===== src/rtl/cmd_control.sv =====
// Host-side SD command controller: frames index/argument with CRC7, hands the
// frame to the CMD PHY, captures the 48-bit response and checks its index.
module cmd_control (
  input  logic        iClock_host,
  input  logic        iReset,
  input  logic        iNew_command,
  input  logic [5:0]  iCmd_index,
  input  logic [31:0] iCmd_argument,
  input  logic [47:0] iCmd_in,
  input  logic        iStrobe_in,
  input  logic        iAck_in,
  input  logic        iTimeout_enable,
  input  logic        iTimeout,
  output logic        oIdle_out,
  output logic        oStrobe_out,
  output logic        oAck_out,
  output logic        oCommand_complete,
  output logic [47:0] oResponse,
  output logic        oCommand_index_error,
  output logic [47:0] oCmd_out
);

  typedef enum logic [2:0] {
    S_IDLE, S_WAIT_ACK, S_WAIT_RESP, S_WAIT_RELEASE, S_DONE
  } state_t;

  state_t      state_q, state_d;
  logic [5:0]  idx_q, idx_d;
  logic [47:0] cmd_q, cmd_d;
  logic [47:0] resp_q, resp_d;
  logic        strobe_q, strobe_d;
  logic        ack_q, ack_d;
  logic        cmpl_q, cmpl_d;
  logic        err_q, err_d;
  logic        tmo_hit;

  // Serial CRC7 (x^7+x^3+1), zero seed, MSB first over start..argument bits.
  function automatic logic [6:0] crc7(input logic [39:0] d);
    logic [6:0] c;
    logic       fb;
    c = '0;
    for (int i = 39; i >= 0; i--) begin
      fb = d[i] ^ c[6];
      c  = {c[5:0], 1'b0};
      if (fb) c = c ^ 7'h09;
    end
    return c;
  endfunction

  function automatic logic [47:0] build_frame(input logic [5:0] idx, input logic [31:0] arg);
    logic [39:0] hdr;
    hdr = {2'b01, idx, arg};
    return {hdr, crc7(hdr), 1'b1};
  endfunction

  assign tmo_hit = iTimeout_enable && iTimeout &&
                   (state_q == S_WAIT_ACK || state_q == S_WAIT_RESP || state_q == S_WAIT_RELEASE);

  always_comb begin
    state_d  = state_q;
    idx_d    = idx_q;
    cmd_d    = cmd_q;
    resp_d   = resp_q;
    strobe_d = strobe_q;
    ack_d    = ack_q;
    cmpl_d   = cmpl_q;
    err_d    = err_q;
    unique case (state_q)
      S_IDLE: if (iNew_command) begin
        idx_d    = iCmd_index;
        cmd_d    = build_frame(iCmd_index, iCmd_argument);
        strobe_d = 1'b1;
        resp_d   = '0;
        err_d    = 1'b0;
        cmpl_d   = 1'b0;
        state_d  = S_WAIT_ACK;
      end
      S_WAIT_ACK: if (iAck_in) begin
        strobe_d = 1'b0;
        state_d  = S_WAIT_RESP;
      end
      S_WAIT_RESP: if (iStrobe_in) begin
        resp_d  = iCmd_in;
        ack_d   = 1'b1;
        err_d   = (iCmd_in[45:40] != idx_q);
        state_d = S_WAIT_RELEASE;
      end
      S_WAIT_RELEASE: if (!iStrobe_in) begin
        ack_d   = 1'b0;
        cmpl_d  = 1'b1;
        state_d = S_DONE;
      end
      S_DONE: begin
        cmpl_d = 1'b1;
        if (!iNew_command) begin
          cmpl_d  = 1'b0;
          state_d = S_IDLE;
        end
      end
      default: state_d = S_IDLE;
    endcase
    // Timeout wins over any handshake seen on the same edge; response is kept.
    if (tmo_hit) begin
      resp_d   = resp_q;
      strobe_d = 1'b0;
      ack_d    = 1'b0;
      err_d    = 1'b0;
      cmpl_d   = 1'b1;
      state_d  = S_DONE;
    end
  end

  always_ff @(posedge iClock_host or negedge iReset) begin
    if (!iReset) begin
      state_q  <= S_IDLE;
      idx_q    <= '0;
      cmd_q    <= '0;
      resp_q   <= '0;
      strobe_q <= 1'b0;
      ack_q    <= 1'b0;
      cmpl_q   <= 1'b0;
      err_q    <= 1'b0;
    end else begin
      state_q  <= state_d;
      idx_q    <= idx_d;
      cmd_q    <= cmd_d;
      resp_q   <= resp_d;
      strobe_q <= strobe_d;
      ack_q    <= ack_d;
      cmpl_q   <= cmpl_d;
      err_q    <= err_d;
    end
  end

  assign oIdle_out            = (state_q == S_IDLE);
  assign oStrobe_out          = strobe_q;
  assign oAck_out             = ack_q;
  assign oCommand_complete    = cmpl_q;
  assign oResponse            = resp_q;
  assign oCommand_index_error = err_q;
  assign oCmd_out             = cmd_q;

endmodule


===== config.mk =====
export PLATFORM = ihp-sg13g2
export DESIGN_NAME = cmd_control
export DESIGN_NICKNAME = d
export VERILOG_FILES = /design/src/rtl/cmd_control.sv
export SDC_FILE = /design/constraint.sdc
export NUM_CORES = 1
export LEC_CHECK = 0
export ABC_AREA = 1
export ABC_CLOCK_PERIOD_IN_PS = 2600
export BUFFER_PORTS_ARGS = -buffer_cell sg13g2_buf_4
export CORE_MARGIN = 20
export CORE_UTILIZATION = 46
export CTS_CLUSTER_DIAMETER = 60
export CTS_CLUSTER_SIZE = 7
export DETAILED_ROUTE_END_ITERATION = 7
export PLACE_DENSITY = 0.74
export SKIP_CTS_REPAIR_TIMING = 1
export SLEW_MARGIN = 20
export SYNTH_ARGS = -nofsm -noshare
export SYNTH_HDL_FRONTEND = slang
export SYNTH_SLANG_ARGS = --single-unit

===== constraint.sdc =====
create_clock -name iClock_host -period 2.6 [get_ports iClock_host]
set_clock_uncertainty 0.15 [all_clocks]
set_input_delay 0.26 -clock iClock_host [delete_from_list [all_inputs] [get_ports iClock_host]]
set_output_delay 0.26 -clock iClock_host [all_outputs]
set_load 0.05 [all_outputs]

==> results.toml, run 1 <==
[floorplan]
core-area_um2 = 21000
rows = 38
num_io_pins = 194
nWellTaps = 0
die_x_um = 187
dieHeight_um = 187
dieArea_um2 = 34900
start_util = 0.471

[synth]
synth_area_um2 = 9910
ys_ff_latch = 101
synthesis.nets = 762
yosys_warnings = 1
synth-seq-area-share = 0.499
yosysUniqueCellTypes = 20
syn_area_per_cell_um2 = 14.8
synth_cells = 669

[route]
dr.pass1.iters = 5
drtIter0Drc = 255
vias_per_cell = 5.63
wire_per_inst_um = 27.2
via_count = 5374
drc = 0
ant_nets = 0
wirelength_um = 25900

[placed_design]
place.gp.congestion = 0.549
dpl.hpwl_um = 20100
numPortBuffers = 192

[clock_tree]
clock_latency_ns = 0.29
root_buffer = "buf_8"
path_clk_slew_ns = 0.03
cts.sinks = 101
cts_tree = "done"
ctsHtreeMaxLevel = 4
cts_inserted_buffers = 17
cts.path.max_buffers = 2

[global_route]
grt_overflow = 0
grt_util_all_layers = 0.0933
grt_pass1_wl_um = 36400
grt_max_degree = 17
antenna_found_initial = 0
grt_pass1_vias = 5257

[layout]
nets = 1038
final_util = 0.681
layout-drive-gt1-share = 0.244
synthToLayoutAreaGrowth_pct = 44.4
diodes = 0

[worst_setup_path]
critPathMaxFanout = 4
start_kind = "primary input"
worst_ep_arrival_time_ns = 2.24
path_class = "primary input to register"
crit_required_ns = 2.63
crit_path_end_kind = "register"

[pwr]
clkPwrFrac = 0.159
ir_worst_vdd_uv = 10100
p_int_mw = 5.53
switching_share = 0.377
p_leak_nw = 548
power_density_nw_per_um2 = 620
p_sw_mw = 3.35
comb_power_share = 0.452
pwr-share-seq = 0.389

[timing]
whs_ns = -0.00556
post-route-min-period_ns = 2.21
fin_crit_sh = 0.850
relSlewSlack = 0.893
final_hold_viol_count = 4
setup-tns-final_ns = 0
clock.fmax_mhz = 453
drv_fanout = 1
slew_violations = 0
worst_pin_slew_ns = 0.267
setup_viol_count_final = 0
grt_setup_unrepaired = "no"

[hold_path]
hold_class = "primary input to register"

[status]
violations = "negative hold slack, max-fanout violations"
outcome = "finished, violations left"

[job]
max_cap_viol_count = 0
-- sequential cells by signal, summed over array words and instances, names as in the netlist --
register              count
oCommand_index_error      1
idx_q                     5
oResponse                48
state_q                   3
oCommand_complete         1
oCmd_out                 41
oStrobe_out               1
oAck_out                  1
-- cells in the final DEF, fill, tap and decap left out --
| master | netlist | final |
|---|---|---|
| nor4_1 | 1 | 1 |
| a21oi_1 | 4 | 4 |
| xnor2_1 | 42 | 42 |
| buf_16 | 0 | 16 |
| inv_1 | 95 | 106 |
| tielo | 1 | 1 |
| nor3_1 | 2 | 2 |
| buf_2 | 0 | 1 |
| nand2b_1 | 7 | 7 |
| nand3_1 | 86 | 86 |
| dlygate4sd3_1 | 0 | 41 |
| o21ai_1 | 85 | 85 |
| dfrbpq_1 | 101 | 101 |
| buf_4 | 1 | 192 |
| nor2b_1 | 3 | 3 |
| nand2_1 | 153 | 153 |
| xor2_1 | 15 | 15 |
| buf_8 | 2 | 1 |
| a21o_1 | 2 | 2 |
| mux2_1 | 11 | 11 |
| nand2_2 | 23 | 23 |
| buf_1 | 25 | 51 |
| nor2_1 | 10 | 10 |
-- critical path: stages --
cell and delay, ns:
dlygate4sd3_1 0.36, buf_4 0.10, xor2_1 0.13, xnor2_1 0.13, nand3_1 0.21, nand2_2 0.11, nand2_1 0.08, nand2_2 0.06
xor2_1 0.17, nand2_1 0.12, nand2_2 0.06, nand2_1 0.09, nand2_2 0.06, nand2_1 0.08, nand2_1 0.07, nand2_1 0.06
nand3_1 0.04, nand2_1 0.05
-- final cells by class --
type | instances | area [µm²]
Clock buffer | 17 | 749
Clock inverter | 11 | 59.9
Inverter | 95 | 517
Sequential cell | 101 | 4950
Timing Repair Buffer | 285 | 3840
Tie cell | 1 | 7.26
Multi-Input combinational cell | 444 | 4190
Fill cell | 995 | 6720
-- power by group through the flow --
stage | Clock (mW) | Sequential, mW | Combinational, mW
final | 1.41 | 3.45 | 4.02
after global routing | 1.49 | 3.51 | 4.30
after CTS | 1.43 | 3.45 | 3.96
after detailed placement | 0 | 3.46 | 3.93
after global placement | 0 | 3.44 | 3.87
after floorplan | 0 | 4.56 | 1.35
-- metal layers --
metal	vias up	share of wire	wire, µm	track usage
Metal1	2767	-	-	-
Metal2	2467	0.53	13600	0.230
Metal3	140	0.45	11600	0.152
Metal4	0	0.027	691	0.000391
Metal5	-	0	0	0
-- logic make-up after synthesis --
logic type                share of synthesized area
AOI/OAI and AO/OA                            0.0841
DFF                                           0.499
xor gates and xnor gates                     0.0835
muxes                                        0.0201
other                                      0.000732
and+or+nand+nor                               0.235
buffers and inverters                        0.0767
-- worst paths after layout --
| kind | from | to | slack (ns) | cells past startpoint |
|---|---|---|---|---|
| max in group asynchronous | iReset | oResponse[16]$_DFFE_PN0P_ | 1.53 | 4 |
| max reg2reg | state_q[0]$_DFFE_PN0P_ | oResponse[26]$_DFFE_PN0P_ | 0.52 | 14 |
| min reg2reg | oAck_out$_DFFE_PN0P_ | oAck_out$_DFFE_PN0P_ | 0.14 | 2 |
| min in group asynchronous | iReset | oCmd_out[16]$_DFFE_PN0P_ | 0.04 | 1 |
| min | iCmd_in[40] | oResponse[40]$_DFFE_PN0P_ | -0.006 | 3 |
| max | iCmd_argument[19] | oCmd_out[1]$_DFFE_PN0P_ | 0.39 | 18 |
-- through the flow --
stage | hold WS (ns) | setup WS, ns | total power [mW] | instances | area, µm²
floorplan | 0.172 | 0.696 | 5.90 | 669 | 9910
global placement | 0.135 | 0.424 | 7.31 | 885 | 12800
detailed placement | 0.136 | 0.404 | 7.39 | 885 | 12800
CTS | -0.0418 | 0.568 | 8.84 | 913 | 13600
global route | -0.0106 | 0.225 | 9.30 | 954 | 14300
finish | -0.00556 | 0.391 | 8.88 | 954 | 14300
-- synthesized netlist by cell type (all sizes together) --
master  number  area [µm²]
a21o         2        25.4
o21ai       85         771
inv         95         517
nand3       86         780
mux2        11         200
nor4         1        10.9
a21oi        4        36.3
dfrbpq     101        4950
tielo        1        7.26
xnor2       42         610
nand2b       7        63.5
buf         28         243
xor2        15         218
nor2        10        72.6
nor3         2        18.1
nor2b        3        27.2
nand2      176        1360
No activity file was read; power rests on OpenSTA's default activity.
==> run 2, diff against run 1 <==
Settings changed: ABC_AREA 1 to 0, ABC_CLOCK_PERIOD_IN_PS 2600 to 2170, PLACE_DENSITY 0.74 to 0.76.
Clock period 2.6 ns to 2.17 ns, I/O delays scaled along.
==> results.toml, run 2 <==
[pwr]
clkPwrFrac = 0.111
p_leak_nw = 434
power_density_nw_per_um2 = 682
p_int_mw = 5.98
ir_worst_vdd_uv = 5970
pwr-share-seq = 0.430
switching_share = 0.357
p_sw_mw = 3.33
comb_power_share = 0.459
power.total_mw = 9.31

[floorplan]
die_x_um = 178
nWellTaps = 0
rows = 35
dieArea_um2 = 31500
dieHeight_um = 178
core-area_um2 = 18200
start_util = 0.479
num_io_pins = 194

[timing]
setup_viol_count_final = 0
setup-tns-final_ns = 0
relSlewSlack = 0.828
fin_ws_ns = 0.288
clock.fmax_mhz = 531
final_hold_viol_count = 0
fin_crit_sh = 0.868
slew_violations = 0
drv_fanout = 1
worst_pin_slew_ns = 0.432
whs_ns = 0.0227
post-route-min-period_ns = 1.88
grt_setup_unrepaired = "no"

[route]
drtIter0Drc = 258
drc = 0
wirelength_um = 23900
via_count = 4371
dr.pass1.iters = 4
vias_per_cell = 5.52
wire_per_inst_um = 30.2
ant_nets = 0

[clock_tree]
cts_inserted_buffers = 17
path_clk_slew_ns = 0.04
root_buffer = "buf_4"
ctsHtreeMaxLevel = 4
clock_latency_ns = 0.34
cts_tree = "done"
cts.sinks = 101
cts.path.max_buffers = 2

[layout]
layout-drive-gt1-share = 0.280
synthToLayoutAreaGrowth_pct = 56.8
final_cell_mix = "buf_4 (195), nand2_1 (101), dfrbpq_1 (101)"
final_common_cell = "buf_4"
diodes = 0
nets = 876
fillers = 684
largest_reg_flops = 48
fin_area_um2 = 13600

[global_route]
antenna_found_initial = 0
grt_overflow = 0
grt_pass1_vias = 4178
grt_pass1_wl_um = 30400
grt_util_all_layers = 0.0878
grt_max_degree = 17

[worst_setup_path]
cpPeakStageDelay_ns = 0.35
start_kind = "primary input"
path_class = "primary input to register"
critPathMaxFanout = 3
crit_path_end_kind = "register"
worst_ep_arrival_time_ns = 1.96
cpMaxStageDelayCell = "dlygate4sd3_1"
path_cells = "dlygate4sd3_1, buf_4, xnor2_1, xnor2_1, xnor2_1, xnor2_1, xor2_1, xor2_1, xnor2_1, mux2_1"
crit_top_cell = "xnor2_1"
crit_required_ns = 2.24

[placed_design]
dpl.hpwl_um = 17600
numPortBuffers = 192
dpl_cell_area_um2 = 11800
pre_cts_slack_ns = 0.326
place.gp.congestion = 0.594

[status]
outcome = "finished, violations left"
violations = "max-fanout violations"

[synth]
yosys.area.top_type = "dfrbpq_1"
synth.mux.area_fraction = 0.0857
synth_cells = 454
syn_area_per_cell_um2 = 19.2
synth_xor_area_frac = 0.132
synthFlopType = "dfrbpq_1"
synth_comb_area_leader = "XOR/XNOR gates"
yosys_warnings = 1
synth_top_area_frac = 0.568
yosysUniqueCellTypes = 21
synthSimpleGateAreaFrac = 0.110
synth-compound-area-share = 0.0754
synth_common_cells = "dfrbpq_1 (101), nand2_1 (101), xnor2_1 (63)"
synth-seq-area-share = 0.568
ys_top_cells_by_area = "dfrbpq_1 (57%), xnor2_1 (11%), nand2_1 (8.4%)"
synth_area_um2 = 8710
ys_ff_latch = 101
synthesis.nets = 547

[hold_path]
hold_class = "primary input to register"

[job]
max_cap_viol_count = 0
-- run 2: changes by cell type in the layout (fill, tap and decap cells not counted), sizes merged, moves of 25 or more --
cell and change:
nand2 -75, inv -91, nand3 -86, o21ai -25, dlygate4sd3 +47, mux2 +30
-- run 2: power groups by stage --
stage	clock [mW]	sequential [mW]	combinational, mW
floorplan	0	5.18	1.35
global placement	0	3.99	4.08
detailed placement	0	4.01	4.13
CTS	1.05	3.99	4.14
global route	1.11	4.06	4.52
finish	1.03	4.00	4.28
-- run 2: per-stage QoR --
step	std cells	utilization
after detailed placement	676	0.647
after global placement	675	0.647
after CTS	704	0.672
after global routing	792	0.751
after floorplan	454	-
final	792	0.751
-- run 2: path summary, 6_finish.rpt --
kind | start | to | slack, ns | cells after the start
max reg2reg | state_q[1]$_DFFE_PN0P_ | oResponse[20]$_DFFE_PN0P_ | 0.52 | 7
min in group asynchronous | iReset | oResponse[40]$_DFFE_PN0P_ | 0.32 | 2
min | iAck_in | state_q[1]$_DFFE_PN0P_ | 0.02 | 4
max in group asynchronous | iReset | oCmd_out[31]$_DFFE_PN0P_ | 0.96 | 5
min reg2reg | oResponse[36]$_DFFE_PN0P_ | oResponse[36]$_DFFE_PN0P_ | 0.14 | 2
max | iCmd_index[4] | oCmd_out[4]$_DFFE_PN0P_ | 0.29 | 10
-- run 2: cell families after synthesis --
group / count (synthesis)
xor gates and xnor gates: 79
buffers and inverters: 33
other: 1
muxes: 41
and+or+nand+nor: 127
DFF: 101
AOI/OAI and AO/OA: 72
-- run 2: final cells by class --
type                       instances  area, µm²  share of cell area
inverter                           4       21.8             0.00160
sequential                       101       4950               0.363
tie                                1       7.26            0.000532
clock inverter                    11       59.9             0.00439
timing repair buffer             339       4710               0.345
clock buffer                      17        392              0.0287
multi-input combinational        319       3500               0.257
-- run 2: worst max-delay path, delay by kind of cell --
| family | cells | cell delay, ns |
|---|---|---|
| buffers and inverters | 2 | 0.45 |
| muxes | 1 | 0.10 |
| xor gates and xnor gates | 7 | 1.18 |
-- run 2: metal layers --
layer,share of wire,global-route usage,wire [µm],up-vias
Metal1,-,-,-,2243
Metal4,0.021,0.00188,498,2
Metal3,0.46,0.158,11000,109
Metal5,0.0016,0,39,-
Metal2,0.52,0.195,12400,2017
==> run 3, diff against run 2 <==
==> constraint.sdc (replaced) <==
create_clock -name iClock_host -period 2.17 [get_ports iClock_host]
set_clock_uncertainty 0.15 [all_clocks]
set_input_delay 0.434 -clock iClock_host [delete_from_list [all_inputs] [get_ports iClock_host]]
set_output_delay 0.434 -clock iClock_host [all_outputs]
set_load 0.05 [all_outputs]
==> results.toml, run 3 (same netlist as run 2, synthesis figures left out) <==
[layout]
final_cell_count_no_fill = 701
multi_input_area_um2 = 3500
largest_reg_flops = 48
layout-drive-gt1-share = 0.315
final_common_cell = "buf_4"
diodes = 0
final_cell_mix = "buf_4 (193), nand2_1 (101), dfrbpq_1 (101)"
register_area_um2 = 4950
nets = 785
fillers = 847
synthToLayoutAreaGrowth_pct = 39.5
final_util = 0.669

[global_route]
grt_pass1_vias = 4278
antenna_found_initial = 0
grt_overflow = 0
grt_max_degree = 17
grt_util_all_layers = 0.0886
grt_pass1_wl_um = 30700

[floorplan]
dieArea_um2 = 31500
start_util = 0.479
dieHeight_um = 178
num_io_pins = 194
die_x_um = 178
core-area_um2 = 18200
nWellTaps = 0
rows = 35

[worst_setup_path]
worst_ep_arrival_time_ns = 1.73
r2r_cells = 7
path_cells = "buf_4, xnor2_1, xnor2_1, xnor2_1, xnor2_1, xor2_1, xor2_1, xnor2_1, mux2_1"
start_kind = "primary input"
crit_top_cell = "xnor2_1"
cpLargestDelayFamily = "XOR/XNOR gates"
critPathBufInv = 1
cpMaxStageDelayCell = "xor2_1"
critPathMaxFanout = 3
path_depth = 9
path_class = "primary input to register"
crit_path_end_kind = "register"
crit_required_ns = 2.24
cpPeakStageDelay_ns = 0.19

[pwr]
p_int_mw = 5.86
switching_share = 0.355
power_density_nw_per_um2 = 748
clkPwrFrac = 0.113
ir_worst_vdd_uv = 28000
p_leak_nw = 482
comb_power_share = 0.448
pwr-share-seq = 0.438
power.total_mw = 9.09
p_sw_mw = 3.23

[route]
dr.pass1.iters = 4
wl_metal4_um = 377
vias_per_cell = 5.55
wirelength_um = 20700
wl_metal2_um = 9740
ant_nets = 0
via_count = 3888
wire_per_inst_um = 29.5
drtIter0Drc = 138
metal3_length_um = 10600
drc = 0

[timing]
grt_setup_unrepaired = "no"
fin_crit_sh = 0.764
setup_viol_count_final = 0
clock.fmax_mhz = 603
setup-tns-final_ns = 0
relSlewSlack = 0.856
fin_ws_ns = 0.513
slew_violations = 0
final_hold_viol_count = 0
drv_fanout = 1
post-route-min-period_ns = 1.66
worst_pin_slew_ns = 0.362

[placed_design]
dpl.hpwl_um = 17700
place.gp.congestion = 0.600
dp.cells = 673
numPortBuffers = 192
pre_cts_slack_ns = 0.178

[clock_tree]
clock_latency_ns = 0.33
path_clk_slew_ns = 0.04
cts.sinks = 101
ctsHtreeMaxLevel = 4
cts_inserted_buffers = 17
cts.path.max_buffers = 2
cts_tree = "done"
root_buffer = "buf_4"

[hold_path]
hold_depth = 3
hold_class = "primary input to register"

[status]
outcome = "finished, violations left"
violations = "max-fanout violations"

[job]
max_cap_viol_count = 0
run 3: changes by cell type in the layout (fill, tap and decap cells not counted), sizes merged:
| cell | delta |
|---|---|
| dlygate4sd3 | -88 |
| buf | -3 |
run 3: routing by layer:
metal / track usage / share of wire
Metal4: 0.00261 / 0.018
Metal5: 0 / 0
Metal3: 0.159 / 0.51
Metal2: 0.197 / 0.47
run 3: area by class of cell:
cell class,count,area share
tie cells,1,0.000598
inverters,4,0.00179
multi-input cells,319,0.288
clock inverters,11,0.00493
flip-flops and latches,101,0.407
clock buffers,17,0.0323
repair buffers,248,0.265
run 3: tightest hold or removal path, delay by kind of cell:
family                 cells  cell delay, ns
buffers and inverters      1            0.06
AND/OR/NAND/NOR            1            0.03
AO/OA/AOI/OAI              1            0.04
run 3: worst paths after layout:
path | start | end | slack [ns]
worst min-delay path | iCmd_in[16] | oResponse[16]$_DFFE_PN0P_ | 0.12
worst max-delay path | iCmd_index[4] | oCmd_out[4]$_DFFE_PN0P_ | 0.51
worst min register to register | oResponse[37]$_DFFE_PN0P_ | oResponse[37]$_DFFE_PN0P_ | 0.14
worst max register to register | state_q[1]$_DFFE_PN0P_ | oResponse[2]$_DFFE_PN0P_ | 0.62
max in group asynchronous | iReset | oResponse[22]$_DFFE_PN0P_ | 1.21
min in group asynchronous | iReset | oCmd_out[34]$_DFFE_PN0P_ | 0.16
run 3: power groups by stage:
stage | Clock, mW | Sequential [mW] | Combinational [mW]
6_report | 1.03 | 3.98 | 4.07
2_1_floorplan | 0 | 5.18 | 1.35
4_1_cts | 1.06 | 3.99 | 4.11
3_5_place_dp | 0 | 4.00 | 4.11
3_3_place_gp | 0 | 4.00 | 4.04
5_1_grt | 1.12 | 4.05 | 4.33
run 3: stage by stage:
step	cell area, µm²	hold slack, ns
floorplan	8710	0.198
finish	12100	0.119
CTS	12100	0.103
global route	12100	0.0892
detailed placement	11700	0.129
global placement	11700	0.124
